===== src/rtl/uart_rx_flex.sv =====
// uart_rx_flex: oversampling UART receiver with majority-voted sampling,
// configurable data/parity/stop bits and a valid/ready word handoff.
module uart_rx_flex #(
    parameter int OVERSAMPLE  = 16,
    parameter int DATA_BITS   = 8,
    parameter int PARITY_MODE = 0,
    parameter int STOP_BITS   = 1,
    parameter int SYNC_STAGES = 2
) (
    input  logic                 clk,
    input  logic                 rst_n,
    input  logic                 rx_raw,
    input  logic                 sample_tick,
    output logic [DATA_BITS-1:0] data_out,
    output logic                 data_valid,
    input  logic                 data_ready,
    output logic                 framing_err,
    output logic                 parity_err,
    output logic                 overrun_err,
    output logic                 busy
);
    localparam int TW = $clog2(OVERSAMPLE);
    localparam int BW = $clog2(DATA_BITS + 1);
    localparam int M  = OVERSAMPLE / 2;
    localparam logic [TW-1:0] T_ML  = TW'(M - 1);
    localparam logic [TW-1:0] T_M   = TW'(M);
    localparam logic [TW-1:0] T_MP  = TW'(M + 1);
    localparam logic [TW-1:0] T_END = TW'(OVERSAMPLE - 1);

    typedef enum logic [2:0] {IDLE, START, DATA, PARITY, STOP, WAIT_IDLE} state_t;

    state_t                 state_q, state_d;
    logic [SYNC_STAGES-1:0] sync_q;
    logic [TW-1:0]          tick_q, tick_d;
    logic [BW-1:0]          bit_q, bit_d;
    logic [1:0]             smp_q, smp_d;
    logic [DATA_BITS-1:0]   shift_q, shift_d, dout_q, dout_d;
    logic                   fe_q, fe_d, pe_q, pe_d;
    logic                   valid_q, valid_d, ferr_q, ferr_d, perr_q, perr_d, ovr_q, ovr_d;
    logic                   rx_s, maj, at_mid, at_end, done;

    assign rx_s   = sync_q[SYNC_STAGES-1];
    assign maj    = (smp_q[0] & smp_q[1]) | (smp_q[0] & rx_s) | (smp_q[1] & rx_s);
    assign at_mid = sample_tick && tick_q == T_MP;
    assign at_end = sample_tick && tick_q == T_END;

    always_comb begin
        state_d = state_q;
        tick_d  = tick_q;
        bit_d   = bit_q;
        smp_d   = smp_q;
        shift_d = shift_q;
        fe_d    = fe_q;
        pe_d    = pe_q;
        dout_d  = dout_q;
        valid_d = valid_q;
        ferr_d  = ferr_q;
        perr_d  = perr_q;
        ovr_d   = 1'b0;
        done    = 1'b0;
        if (sample_tick) begin
            tick_d = (tick_q == T_END) ? '0 : tick_q + TW'(1);
            if (tick_q == T_ML) smp_d[0] = rx_s;
            if (tick_q == T_M)  smp_d[1] = rx_s;
        end
        case (state_q)
            IDLE: if (sample_tick && !rx_s) begin
                tick_d  = '0;
                fe_d    = 1'b0;
                pe_d    = 1'b0;
                state_d = START;
            end
            START: begin
                if (at_mid && maj) state_d = IDLE;
                else if (at_end) begin
                    state_d = DATA;
                    bit_d   = '0;
                end
            end
            DATA: begin
                if (at_mid) shift_d = {maj, shift_q[DATA_BITS-1:1]};
                if (at_end) begin
                    if (bit_q == BW'(DATA_BITS - 1)) begin
                        bit_d   = '0;
                        state_d = (PARITY_MODE != 0) ? PARITY : STOP;
                    end else bit_d = bit_q + BW'(1);
                end
            end
            PARITY: begin
                if (at_mid) pe_d = ^shift_q ^ maj ^ (PARITY_MODE == 2);
                if (at_end) state_d = STOP;
            end
            STOP: begin
                if (at_mid) begin
                    fe_d = fe_q | !maj;
                    // finishing mid-bit leaves half a bit to catch an early start edge
                    if (bit_q == BW'(STOP_BITS - 1)) begin
                        done    = 1'b1;
                        state_d = maj ? IDLE : WAIT_IDLE;
                    end
                end else if (at_end) bit_d = bit_q + BW'(1);
            end
            WAIT_IDLE: if (sample_tick && rx_s) state_d = IDLE;
            default: state_d = IDLE;
        endcase
        if (done && (!valid_q || data_ready)) begin
            dout_d  = shift_q;
            ferr_d  = fe_q | !maj;
            perr_d  = pe_q;
            valid_d = 1'b1;
        end else begin
            ovr_d = done;
            if (valid_q && data_ready) valid_d = 1'b0;
        end
    end

    always_ff @(posedge clk) begin
        if (!rst_n) begin
            state_q <= IDLE;
            sync_q  <= '1;
            tick_q  <= '0;
            bit_q   <= '0;
            smp_q   <= '0;
            shift_q <= '0;
            fe_q    <= 1'b0;
            pe_q    <= 1'b0;
            dout_q  <= '0;
            valid_q <= 1'b0;
            ferr_q  <= 1'b0;
            perr_q  <= 1'b0;
            ovr_q   <= 1'b0;
        end else begin
            state_q <= state_d;
            sync_q  <= {sync_q[SYNC_STAGES-2:0], rx_raw};
            tick_q  <= tick_d;
            bit_q   <= bit_d;
            smp_q   <= smp_d;
            shift_q <= shift_d;
            fe_q    <= fe_d;
            pe_q    <= pe_d;
            dout_q  <= dout_d;
            valid_q <= valid_d;
            ferr_q  <= ferr_d;
            perr_q  <= perr_d;
            ovr_q   <= ovr_d;
        end
    end

    assign data_out    = dout_q;
    assign data_valid  = valid_q;
    assign framing_err = ferr_q;
    assign parity_err  = perr_q;
    assign overrun_err = ovr_q;
    assign busy        = state_q != IDLE;
endmodule


===== config.mk =====
export PLATFORM = asap7
export DESIGN_NAME = uart_rx_flex
export DESIGN_NICKNAME = d
export VERILOG_FILES = /design/src/rtl/uart_rx_flex.sv
export SDC_FILE = /design/constraint.sdc
export NUM_CORES = 1
export LEC_CHECK = 0
export BUFFER_PORTS_ARGS = -buffer_cell BUFx4_ASAP7_75t_R
export CAP_MARGIN = 20
export CORE_MARGIN = 2
export CORE_UTILIZATION = 40
export CORNER = BC
export DETAILED_ROUTE_END_ITERATION = 10
export PLACE_DENSITY = 0.66
export SLEW_MARGIN = 20
export SYNTH_ARGS = -nofsm -noshare
export SYNTH_HDL_FRONTEND = slang
export SYNTH_SLANG_ARGS = --single-unit

===== constraint.sdc =====
# times in ps, capacitances in fF
create_clock -name clk -period 310 [get_ports clk]
set_clock_uncertainty 5 [all_clocks]
set_input_delay 15.5 -clock clk [delete_from_list [all_inputs] [get_ports clk]]
set_output_delay 15.5 -clock clk [all_outputs]
set_load 10 [all_outputs]

Yosys cells after proc, flatten, opt, wreduce, memory -nomap -nowiden
Cells that the tools add are included.
{ "word_totals": {"ff_bits": 37, "in_bits": 5, "out_inout_bits": 13, "elab_cells": 106} }
{ "classes": {"addsub": 2, "n_eq_ne": 23, "mux": 32, "bitwise_logic": 8, "reduce_logical": 27} }
{ "op_table": {"columns": ["operator", "count"], "rows": [
  ["4-bit two-way mux", 10],
  ["3-bit two-way mux", 10],
  ["2-bit != test (second input constant)", 12],
  ["3-bit one-hot mux with 6 select lines", 1],
  ["4-bit equality test (second input constant)", 3],
  ["4-bit one-hot mux with 3 select lines", 1],
  ["4-bit by 1-bit adder with 4-bit output (second input constant)", 2],
  ["4-bit by 3-bit equality test with 1-bit output (second input constant)", 2],
  ["1-bit two-way mux", 8],
  ["8-bit AND reduction", 1],
  ["8-bit parity", 1],
  ["1-bit logical AND", 7],
  ["3-bit by 2-bit equality test with 1-bit output (second input constant)", 2],
  ["3-bit equality test (second input constant)", 2],
  ["2-bit AND reduction", 3],
  ["3-bit AND reduction", 2],
  ["6-bit AND reduction", 1],
  ["2-bit nonzero test", 3],
  ["3-bit nonzero test", 2],
  ["4-bit logical NOT", 1],
  ["1-bit one-hot mux with 2 select lines", 2],
  ["1-bit AND", 3],
  ["3-bit by 1-bit equality test with 1-bit output (second input constant)", 1],
  ["1-bit logical NOT", 3],
  ["7 further kinds", 9]
]} }

Depth between registers and ports, before layout
Gate-level depths: netlist (run 1).
{ "depth": {"word_depth": 7, "mapped_depth": 8, "ltp_nobuf": 6} }

Worst setup path before layout (run 1)
No wires, ideal clock.
{ "synth_timing": {"path_kind": "reg2reg", "from": "register tick_q[0]", "to": "register shift_q[6]", "setup_time_ps": 15.2, "arrival_time_ps": 187.2, "required_ps": 289.8, "path_slack_ps": 102.6, "stages_incl_launch_ff": 9, "n_path_buf": 2, "period_less_slack_ps": 207.4, "cell_sequence": "DFFHQNx1 -> INVx1 -> AND5x2 -> INVx2 -> OR4x1 -> BUFx6f -> BUFx6f -> NAND2x1 -> OA211x2"} }
{ "synth_between": {"elab_chain_cells": 3} }
{ "synth_rtl": {"columns": ["item", "line", "rtl"], "rows": [
  ["start: declaration", "34", "logic [TW-1:0] tick_q, tick_d;"],
  ["start signal: assignment", "135", "tick_q <= tick_d;"],
  ["4-bit equality test", "44", "assign at_mid = sample_tick && tick_q == T_MP;"],
  ["1-bit logical AND", "44", null],
  ["2-bit AND reduction (no line)", null, null],
  ["end signal: assignment", "138", "shift_q <= shift_d;"],
  ["end: declaration", "37", "logic [DATA_BITS-1:0] shift_q, shift_d, dout_q, dout_d;"]
]} }
Every way passes these cells.
A chain may end at the register's enable or synchronous reset.

Worst setup path in the final report (run 1)
{ "layout_timing": {"from": "register state_q[2]", "to": "register dout_q[6], in the netlist data_out[6]"} }
{ "layout_between": {"elab_chain_cells": 3} }
{ "layout_rtl": {"columns": ["item", "line", "rtl"], "rows": [
  ["start: declaration", "32", "state_t state_q, state_d;"],
  ["start signal: assignment", "133", "state_q <= state_d;"],
  ["3-bit equality test", "66", "case (state_q)"],
  ["1-bit two-way mux", "66", null],
  ["1-bit logical AND", "106", "if (done && (!valid_q || data_ready)) begin"],
  ["end signal: assignment", "141", "dout_q <= dout_d;"],
  ["end: declaration", "37", null]
]} }
Every way passes these cells.

==> summary.txt, run 1 <==
Logic gate share of total power -> 28.0%
Width of the die -> 12.2 um
Final Max Tran Viols -> 0
DRT Pass-1 Iters -> 2
Min-Delay Path Class -> input pin to flip-flop
Final WL -> 425 um
First-pass GRT wire length -> 723 um
Clock Latency Late Sink -> 40 ps
Most frequent cells in the layout -> INVx1, DFFHQNx1, NAND2x1
Synthesized Nets -> 219
Syn_area_per_cell -> 0.126 um2
Starting Density -> 42.3%
Sw power -> 0.140 mW
FF+latch count, synth -> 37
Max Fclk -> 4160 MHz
DRC errors left -> 0
Sink Count -> 37
Final Cycle Share -> 77.5%
Syn Inst Count -> 214
Hpwl dp -> 304 um
Largest net degree at the start of global routing -> 36
Endpoints failing hold -> 0
Max_cap viols -> 0
CP Cell Sequence -> INVx2 > AND3x1 > AND3x1 > OAI21x1 > NAND2x1 > OA211x2
Worst Path Required -> 337 ps
Unrepaired setup endpoints after global routing -> no
Worst hold start -> sample_tick
Worst EP arrival -> 267 ps
Switching part of the total power -> 33.5%
Routed Antenna Nets -> 0
Power, Total -> 0.418 mW
Wire per inst -> 1.46 um
Worst Path Buf+Inv -> 1
DR vias/cell -> 5.92
Layout cell share with drive strength beyond 1 -> 37.3%
H-tree levels -> 2
CTS Buffer Depth -> 2
Worst setup EP type -> flip-flop
Area growth, synth to finish -> 12.2%
Setup Buffers After CTS -> 0
GPL Wtd Cong -> 0.501
Area of placed instances -> 29.3 um2
Critical path peak fanout -> 20
Final setup fails -> 0
Sequential power share -> 49.1%
Detailed Route Iter0 Violations -> 54
Crit path max-delay family -> simple AND/OR/NAND/NOR gates
Post-CTS resize count -> 0
Distinct cells, synth -> 27
P_int -> 0.278 mW
Global route overflow -> 0
NumNets Final -> 237
Slew Limit Headroom -> 61.0%
Reg-to-Reg Start -> state_q[2]
Worst setup path class -> flip-flop to flip-flop
Clock power share -> 22.9%
Worst Tran Pin Value -> 125 ps
Top cell by count, worst path -> AND3x1
Ys Warns -> 1
CP startpoint -> state_q[2]
Period minus WS final -> 240 ps
Port-buffer cells -> 17
CTS tree -> built
VDD IR max -> 0.00290 V
Outcome -> complete, no violations
Die Ht -> 12.2 um
Pwr Density -> 13800 nW/um2
Final Util -> 47.5%
Area of the mapped netlist -> 27.0 um2
Via count -> 1722
Worst path max stage delay -> 62 ps
Rows -> 29
Die area -> 149 um2
Number of buffers created by CTS -> 5
Root Driver -> BUFx2
Critical Path Start Type -> flip-flop
All-Layer GR Usage -> 3.63%
Register clock-pin slew on the reported worst setup and hold paths -> 28 ps
Vias in the first global route -> 1597
Core Region -> 63.8 um2
Setup TNS -> 0 ps
Total I/O pin count -> 18
Fillers -> 337
Leakage -> 19.6 nW
Post-synthesis sequential area ratio -> 39.9%
Worst path slowest cell -> DFFHQNx1
Antenna cells -> 0
Final instance area -> 30.3 um2
metrics by stage:
stage / hold WS, ps / instances / setup WS [ps]
final: 3.99 / 291 / 69.7
after global routing: 2.25 / 291 / 59.7
after CTS: 2.56 / 291 / 71.0
after detailed placement: 25.8 / 278 / 71.6
after global placement: 26.0 / 278 / 73.9
after floorplan: 9.65 / 214 / 103
cells by family (layout without fill, tap and decap cells):
| kind of cell | after synthesis | in the layout | synth area share, % |
|---|---|---|---|
| simple gates | 71 | 71 | 24.8 |
| buf+inv | 50 | 69 | 10.5 |
| compound gates | 45 | 45 | 18.4 |
| flops | 37 | 37 | 39.9 |
| xor+xnor | 10 | 10 | 5.93 |
| fa+ha+maj | 1 | 1 | 0.485 |
routing by layer:
| metal | wire (um) | up-vias | share of wire [%] | global-route usage, % |
|---|---|---|---|---|
| M1 | - | 749 | - | - |
| M2 | 200 | 911 | 47 | 8.76 |
| M3 | 185 | 49 | 44 | 6.27 |
| M4 | 30 | 13 | 7.1 | 1.62 |
| M5 | 9 | 0 | 2.1 | 1.12 |
| M6 | 0 | 0 | 0 | 0 |
| M7 | 0 | - | 0 | 0 |
power by group through the flow:
stage | Sequential [mW] | Combinational, mW | Clock (mW)
6_report | 0.205 | 0.117 | 0.0958
5_1_grt | 0.206 | 0.124 | 0.102
4_1_cts | 0.205 | 0.118 | 0.0979
3_5_place_dp | 0.212 | 0.116 | 0
3_3_place_gp | 0.213 | 0.116 | 0
2_1_floorplan | 0.201 | 0.118 | 0
timing repair:
item,4_1_cts,5_1_grt
endpoints found under the hold margin,4,0
endpoints found under the setup margin,0,0
hold buffers,5,0
synthesized netlist by cell type:
cell type | instances | area (um2)
BUFx2 | 4 | 0.292
AND2x2 | 5 | 0.437
OR3x1 | 4 | 0.350
DFFHQNx1 | 37 | 10.8
INVx1 | 37 | 1.62
XOR2x2 | 2 | 0.321
OA21x2 | 11 | 1.12
AND5x1 | 2 | 0.233
OAI21x1 | 3 | 0.350
AND5x2 | 1 | 0.292
OA211x2 | 24 | 2.80
NOR2x1 | 3 | 0.262
AND3x1 | 13 | 1.14
OR4x1 | 5 | 0.510
AND4x1 | 4 | 0.408
OR2x2 | 2 | 0.175
BUFx3 | 3 | 0.262
NAND2x1 | 29 | 2.54
BUFx4f | 1 | 0.117
AND4x2 | 1 | 0.117
AO21x1 | 4 | 0.350
INVx2 | 2 | 0.117
OR5x1 | 2 | 0.233
BUFx6f | 3 | 0.437
XNOR2x2 | 8 | 1.28
MAJx2 | 1 | 0.131
AOI21x1 | 3 | 0.350
worst register-to-register path, stage by stage (launching register included):
cell      delay, ps
DFFHQNx1         62
INVx2            18
AND3x1           28
AND3x1           27
OAI21x1          46
NAND2x1          25
OA211x2          22
path summary, 6_finish.rpt:
path              cells after the start           to  slack [ps]
setup / recovery                      6  data_out[6]          70
hold reg to reg                       1    sync_q[1]          27
setup reg to reg                      6  data_out[6]          70
hold / removal                        3    tick_q[1]           4
flip-flops by register name, summed over array words and instances, names as in the netlist:
name and cells:
data_out 8, shift_q 8, bit_q 4, tick_q 4, state_q 3, smp_q 2, sync_q 2, data_valid 1
fe_q 1, framing_err 1, overrun_err 1, parity_err 1, pe_q 1
area by class of cell:
type	count	area (um2)	share of cell area [%]
multi-input cells	127	13.4	44.2
flip-flops and latches	37	10.8	35.6
repair buffers	22	2.10	6.92
inverters	39	1.74	5.72
well taps	58	1.69	5.58
clock buffers	6	0.437	1.44
clock inverters	2	0.175	0.577
Note: power is estimated with default switching activity, not from simulation.
==> run 2: changes to the inputs <==
- ABC_AREA: default -> 1
- PLACE_DENSITY: 0.66 -> 0.68
- clock period: 310 -> 200 ps (I/O delays scaled with it)
==> summary.txt, run 2 <==
Hpwl dp -> 401 um
Distinct cells, synth -> 30
Endpoints failing hold -> 0
Setup Buffers After CTS -> 0
Vias in the first global route -> 1971
H-tree levels -> 2
P_int -> 0.365 mW
Syn Inst Count -> 254
Sequential power share -> 56.1%
Final Max Tran Viols -> 0
Sink Count -> 37
Final WL -> 499 um
FF+latch count, synth -> 37
Worst setup EP type -> flip-flop
GRT M3 Usage -> 8.08%
CTS Buffer Depth -> 2
Leakage -> 25.2 nW
Number of buffers created by CTS -> 5
Final Util -> 48.8%
GR peak layer -> M2
CP Cell Sequence -> NOR2x2 > INVx4 > NOR2x2 > BUFx3 > AOI21x1 > NAND2x2 > NAND2x2 > INVx3 > NAND2x1 > AOI21x1
Top post-synthesis cells by area -> DFFHQNx1, NAND2x1, NOR2x1
Critical Path Start Type -> flip-flop
Outcome -> complete, no violations
GPL Wtd Cong -> 0.536
Period minus WS final -> 192 ps
XOR/XNOR share of the synthesized area -> 5.60%
Ys flop type -> DFFHQNx1
Syn_area_per_cell -> 0.124 um2
Worst EP arrival -> 225 ps
Switching part of the total power -> 28.7%
Largest net degree at the start of global routing -> 27
Commonest non-fill, non-tap cell in the layout -> INVx1
Width of the die -> 12.9 um
Detailed Route Iter0 Violations -> 37
Wire per inst -> 1.39 um
Sw power -> 0.147 mW
Max_cap viols -> 0
Die Ht -> 12.9 um
Die area -> 166 um2
Grt M2 use -> 8.99%
Commonest cells in the netlist -> INVx1, DFFHQNx1, NAND2x1, NOR2x1, AOI21x1
Layout cell share with drive strength beyond 1 -> 36.5%
FFs w/ async S/R, synth -> 0%
DRT Pass-1 Iters -> 4
First-pass GRT wire length -> 883 um
VDD IR max -> 0.00357 V
Most frequent cells in the layout -> INVx1, DFFHQNx1, NAND2x1
Ys Warns -> 1
Fillers -> 407
Global route overflow -> 0
Logic gate share of total power -> 14.5%
Port-buffer cells -> 17
All-Layer GR Usage -> 3.99%
Root Driver -> BUFx2
Critical path peak fanout -> 6
CTS tree -> built
Clock Latency Late Sink -> 39 ps
M4 Usage GRT -> 0.938%
DR vias/cell -> 5.55
Starting Density -> 41.4%
Worst Tran Pin Value -> 67.4 ps
Antenna cells -> 0
Largest family of logic cells by synthesized area -> simple AND/OR/NAND/NOR gates
Register clock-pin slew on the reported worst setup and hold paths -> 26 ps
Power, Total -> 0.513 mW
Unrepaired setup endpoints after global routing -> no
Slew Limit Headroom -> 79.0%
Worst setup path class -> flip-flop to flip-flop
Via count -> 1997
Area of the mapped netlist -> 31.5 um2
Post-CTS resize count -> 0
Setup TNS -> 0 ps
Final Cycle Share -> 96.2%
NumNets Final -> 300
DRC errors left -> 0
Core Region -> 76.0 um2
Total I/O pin count -> 18
Most common cell in the synthesized netlist -> INVx1
Rows -> 32
Top cell type's share of synthesized area -> 34.3%
Adder-cell share of the synthesized area -> 0%
Pwr Density -> 13800 nW/um2
Clock power share -> 29.4%
Worst Path Required -> 233 ps
Worst path max stage delay -> 53 ps
Area growth, synth to finish -> 17.8%
Compound-cell area share of the yosys netlist -> 19.7%
Final setup fails -> 0
Worst path slowest cell -> DFFHQNx1
Max Fclk -> 5200 MHz
Post-synth top area cell -> DFFHQNx1
Synthesized Nets -> 259
Min-Delay Path Class -> input pin to flip-flop
Routed Antenna Nets -> 0
Post-synthesis sequential area ratio -> 34.3%
Simple-gate share of the synthesized area -> 31.6%
## run 2: power groups by stage
stage	clock, mW	sequential [mW]	combinational [mW]
final	0.151	0.287	0.0744
after floorplan	0	0.300	0.0539
after global placement	0	0.299	0.0724
after global routing	0.162	0.288	0.0785
after detailed placement	0	0.299	0.0726
after CTS	0.152	0.287	0.0749
## run 2: kinds of logic (layout without fill, tap and decap cells)
group | count (synthesis) | after routing
AO/OA/AOI/OAI | 56 | 56
XOR/XNOR | 11 | 11
buffers and inverters | 51 | 93
flip-flops | 37 | 37
AND/OR/NAND/NOR | 99 | 99
## run 2: layout make-up
class / instances / area [um2] / share of cell area (%)
clock buffer: 7 / 0.554 / 1.49
clock inverter: 1 / 0.0729 / 0.197
inverter: 46 / 2.19 / 5.90
multi-input combinational: 166 / 18.0 / 48.6
sequential: 37 / 10.8 / 29.1
tap: 64 / 1.87 / 5.03
timing repair buffer: 39 / 3.59 / 9.67
## run 2: timing repair
item	in CTS	in global routing
setup endpoints to repair	0	0
hold endpoints to repair	17	0
hold buffers	5	0
## run 2: worst max-delay path, delay by kind of cell, from the launching register on
family / cells / cell delay, ps
AND/OR/NAND/NOR: 5 / 65
flip-flops: 1 / 53
buffers and inverters: 3 / 38
AO/OA/AOI/OAI: 2 / 26
## run 2: final timing paths
path	depth (start not counted)	slack [ps]	from	endpoint
max reg2reg	10	8	tick_q[0]	bit_q[3]
min	3	4	rst_n	sync_q[1]
max	10	8	tick_q[0]	bit_q[3]
min reg2reg	1	27	sync_q[0]	sync_q[1]
## run 2: stage by stage
stage               worst slack, ps  hold slack, ps  cell area [um2]  std cells
finish                         7.53            4.00             37.1        360
CTS                            10.3            2.31             37.1        360
global placement               8.34            25.7             36.1        347
detailed placement             6.23            26.2             36.1        347
floorplan                     0.212            10.2             31.6        254
global route                   1.20            4.26             37.1        360
## run 2: metal layers
metal  wire [um]  vias up
M5            12        0
M7             0        -
M3           245       46
M2           220     1055
M1             -      881
M6             0        0
M4            20       15
==> run 3: changes to the inputs <==
- CELL_PAD_IN_SITES_DETAIL_PLACEMENT: default -> 0
- CELL_PAD_IN_SITES_GLOBAL_PLACEMENT: default -> 1
- PLACE_DENSITY: 0.68 -> 0.8
==> summary.txt, run 3 (synthesis gave the netlist of run 2 again) <==
Outcome -> complete, no violations
Detailed Route Iter0 Violations -> 17
GPL Wtd Cong -> 0.551
Commonest non-fill, non-tap cell in the layout -> INVx1
Worst Tran Pin Value -> 54.4 ps
Via count -> 2025
All-Layer GR Usage -> 3.89%
CTS tree -> built
Worst path slowest cell -> DFFHQNx1
Area of placed instances -> 35.8 um2
Worst path max stage delay -> 53 ps
Period minus WS final -> 194 ps
Leakage -> 25.2 nW
Top cell by count, worst path -> NOR2x2
Area occupied by multi-input gates -> 18.0 um2
Final instance area -> 37.1 um2
H-tree levels -> 2
Unrepaired setup endpoints after global routing -> no
Final WS setup -> 5.68 ps
Wire per inst -> 1.38 um
Critical path peak fanout -> 10
NumNets Final -> 299
Vias in the first global route -> 1953
Worst Path Required -> 234 ps
Max_cap viols -> 0
Max Fclk -> 5150 MHz
Width of the die -> 12.9 um
Power, Total -> 0.509 mW
Worst setup path class -> flip-flop to flip-flop
Sequential Area -> 10.8 um2
Wl on M2 -> 217 um
DRT Pass-1 Iters -> 2
Starting Density -> 41.4%
Worst EP arrival -> 228 ps
Final WL -> 496 um
CTS Buffer Depth -> 2
Root Driver -> BUFx2
Clock Latency Late Sink -> 39 ps
WL M3 -> 235 um
First-pass GRT wire length -> 871 um
Routed Antenna Nets -> 0
Area growth, synth to finish -> 17.9%
Total I/O pin count -> 18
Number of buffers created by CTS -> 5
Layout cell share with drive strength beyond 1 -> 36.3%
Final Max Tran Viols -> 0
Die Ht -> 12.9 um
Most frequent cells in the layout -> INVx1, DFFHQNx1, NAND2x1
Hpwl dp -> 393 um
M4 wire length -> 25 um
Port-buffer cells -> 17
Largest net degree at the start of global routing -> 27
Min-Delay Path Class -> input pin to flip-flop
Register clock-pin slew on the reported worst setup and hold paths -> 24 ps
Final Cycle Share -> 97.2%
Final setup fails -> 0
Global route overflow -> 0
Worst setup EP type -> flip-flop
Pre-CTS setup slack -> -3.76 ps
Core Region -> 76.0 um2
DRC errors left -> 0
DR vias/cell -> 5.64
Setup TNS -> 0 ps
VDD IR max -> 0.00328 V
Die area -> 166 um2
CP Cell Sequence -> NOR2x2 > INVx4 > NOR2x2 > NAND3x2 > NOR2x2 > BUFx6f > AND2x2 > OA21x2
Sink Count -> 37
Pwr Density -> 13700 nW/um2
Fillers -> 387
Fin Hold WS -> 2.68 ps
Endpoints failing hold -> 0
Max Used Layer -> M5
Antenna cells -> 0
Critical Path Start Type -> flip-flop
Rows -> 32
Slew Limit Headroom -> 83.0%
## run 3: changes by cell type in the layout (fill, tap and decap cells not counted)
cell    before  now
BUFx3       17   14
BUFx6f       0    2
## run 3: layer usage
layer / up-vias / global-route usage (%)
M7: - / 0
M5: 0 / 1.45
M3: 61 / 7.57
M1: 880 / -
M4: 16 / 0.938
M6: 0 / 0
M2: 1068 / 8.92
## run 3: area by class of cell
type | count | area share (%)
clock inverter | 1 | 0.196
tap | 64 | 5.03
multi-input combinational | 166 | 48.6
timing repair buffer | 38 | 9.74
clock buffer | 7 | 1.49
sequential | 37 | 29.1
inverter | 46 | 5.89
## run 3: final timing paths
kind | start | end | slack (ps) | cells after the start
worst max-delay path | tick_q[0] | data_out[5] | 6 | 8
worst min register to register | sync_q[0] | sync_q[1] | 25 | 1
worst min-delay path | rst_n | sync_q[1] | 3 | 3
worst max register to register | tick_q[0] | data_out[5] | 6 | 8
## run 3: repair_timing
action | 4_1_cts | 5_1_grt
setup buffers | 2 | 0
endpoints found under the hold margin | 17 | 0
setup endpoints to repair | 9 | 0
resized for setup | 0 | 0
hold buffers | 5 | 0
## run 3: critical path, delay by kind of cell, from the launching register on
family	cells	cell delay [ps]
buffers and inverters	2	28
DFF	1	53
and+or+nand+nor	5	88
AOI/OAI and AO/OA	1	16
## run 3: through the flow
step	cells	utilization, %
after floorplan	254	-
after global placement	344	47.1
after detailed placement	344	47.1
after CTS	359	48.8
after global routing	359	48.8
final	359	48.8
## run 3: where the power goes
group	switching (mW)	internal, mW
Clock	0.0937	0.0549
Combinational	0.0452	0.0278
Sequential	0.00578	0.282
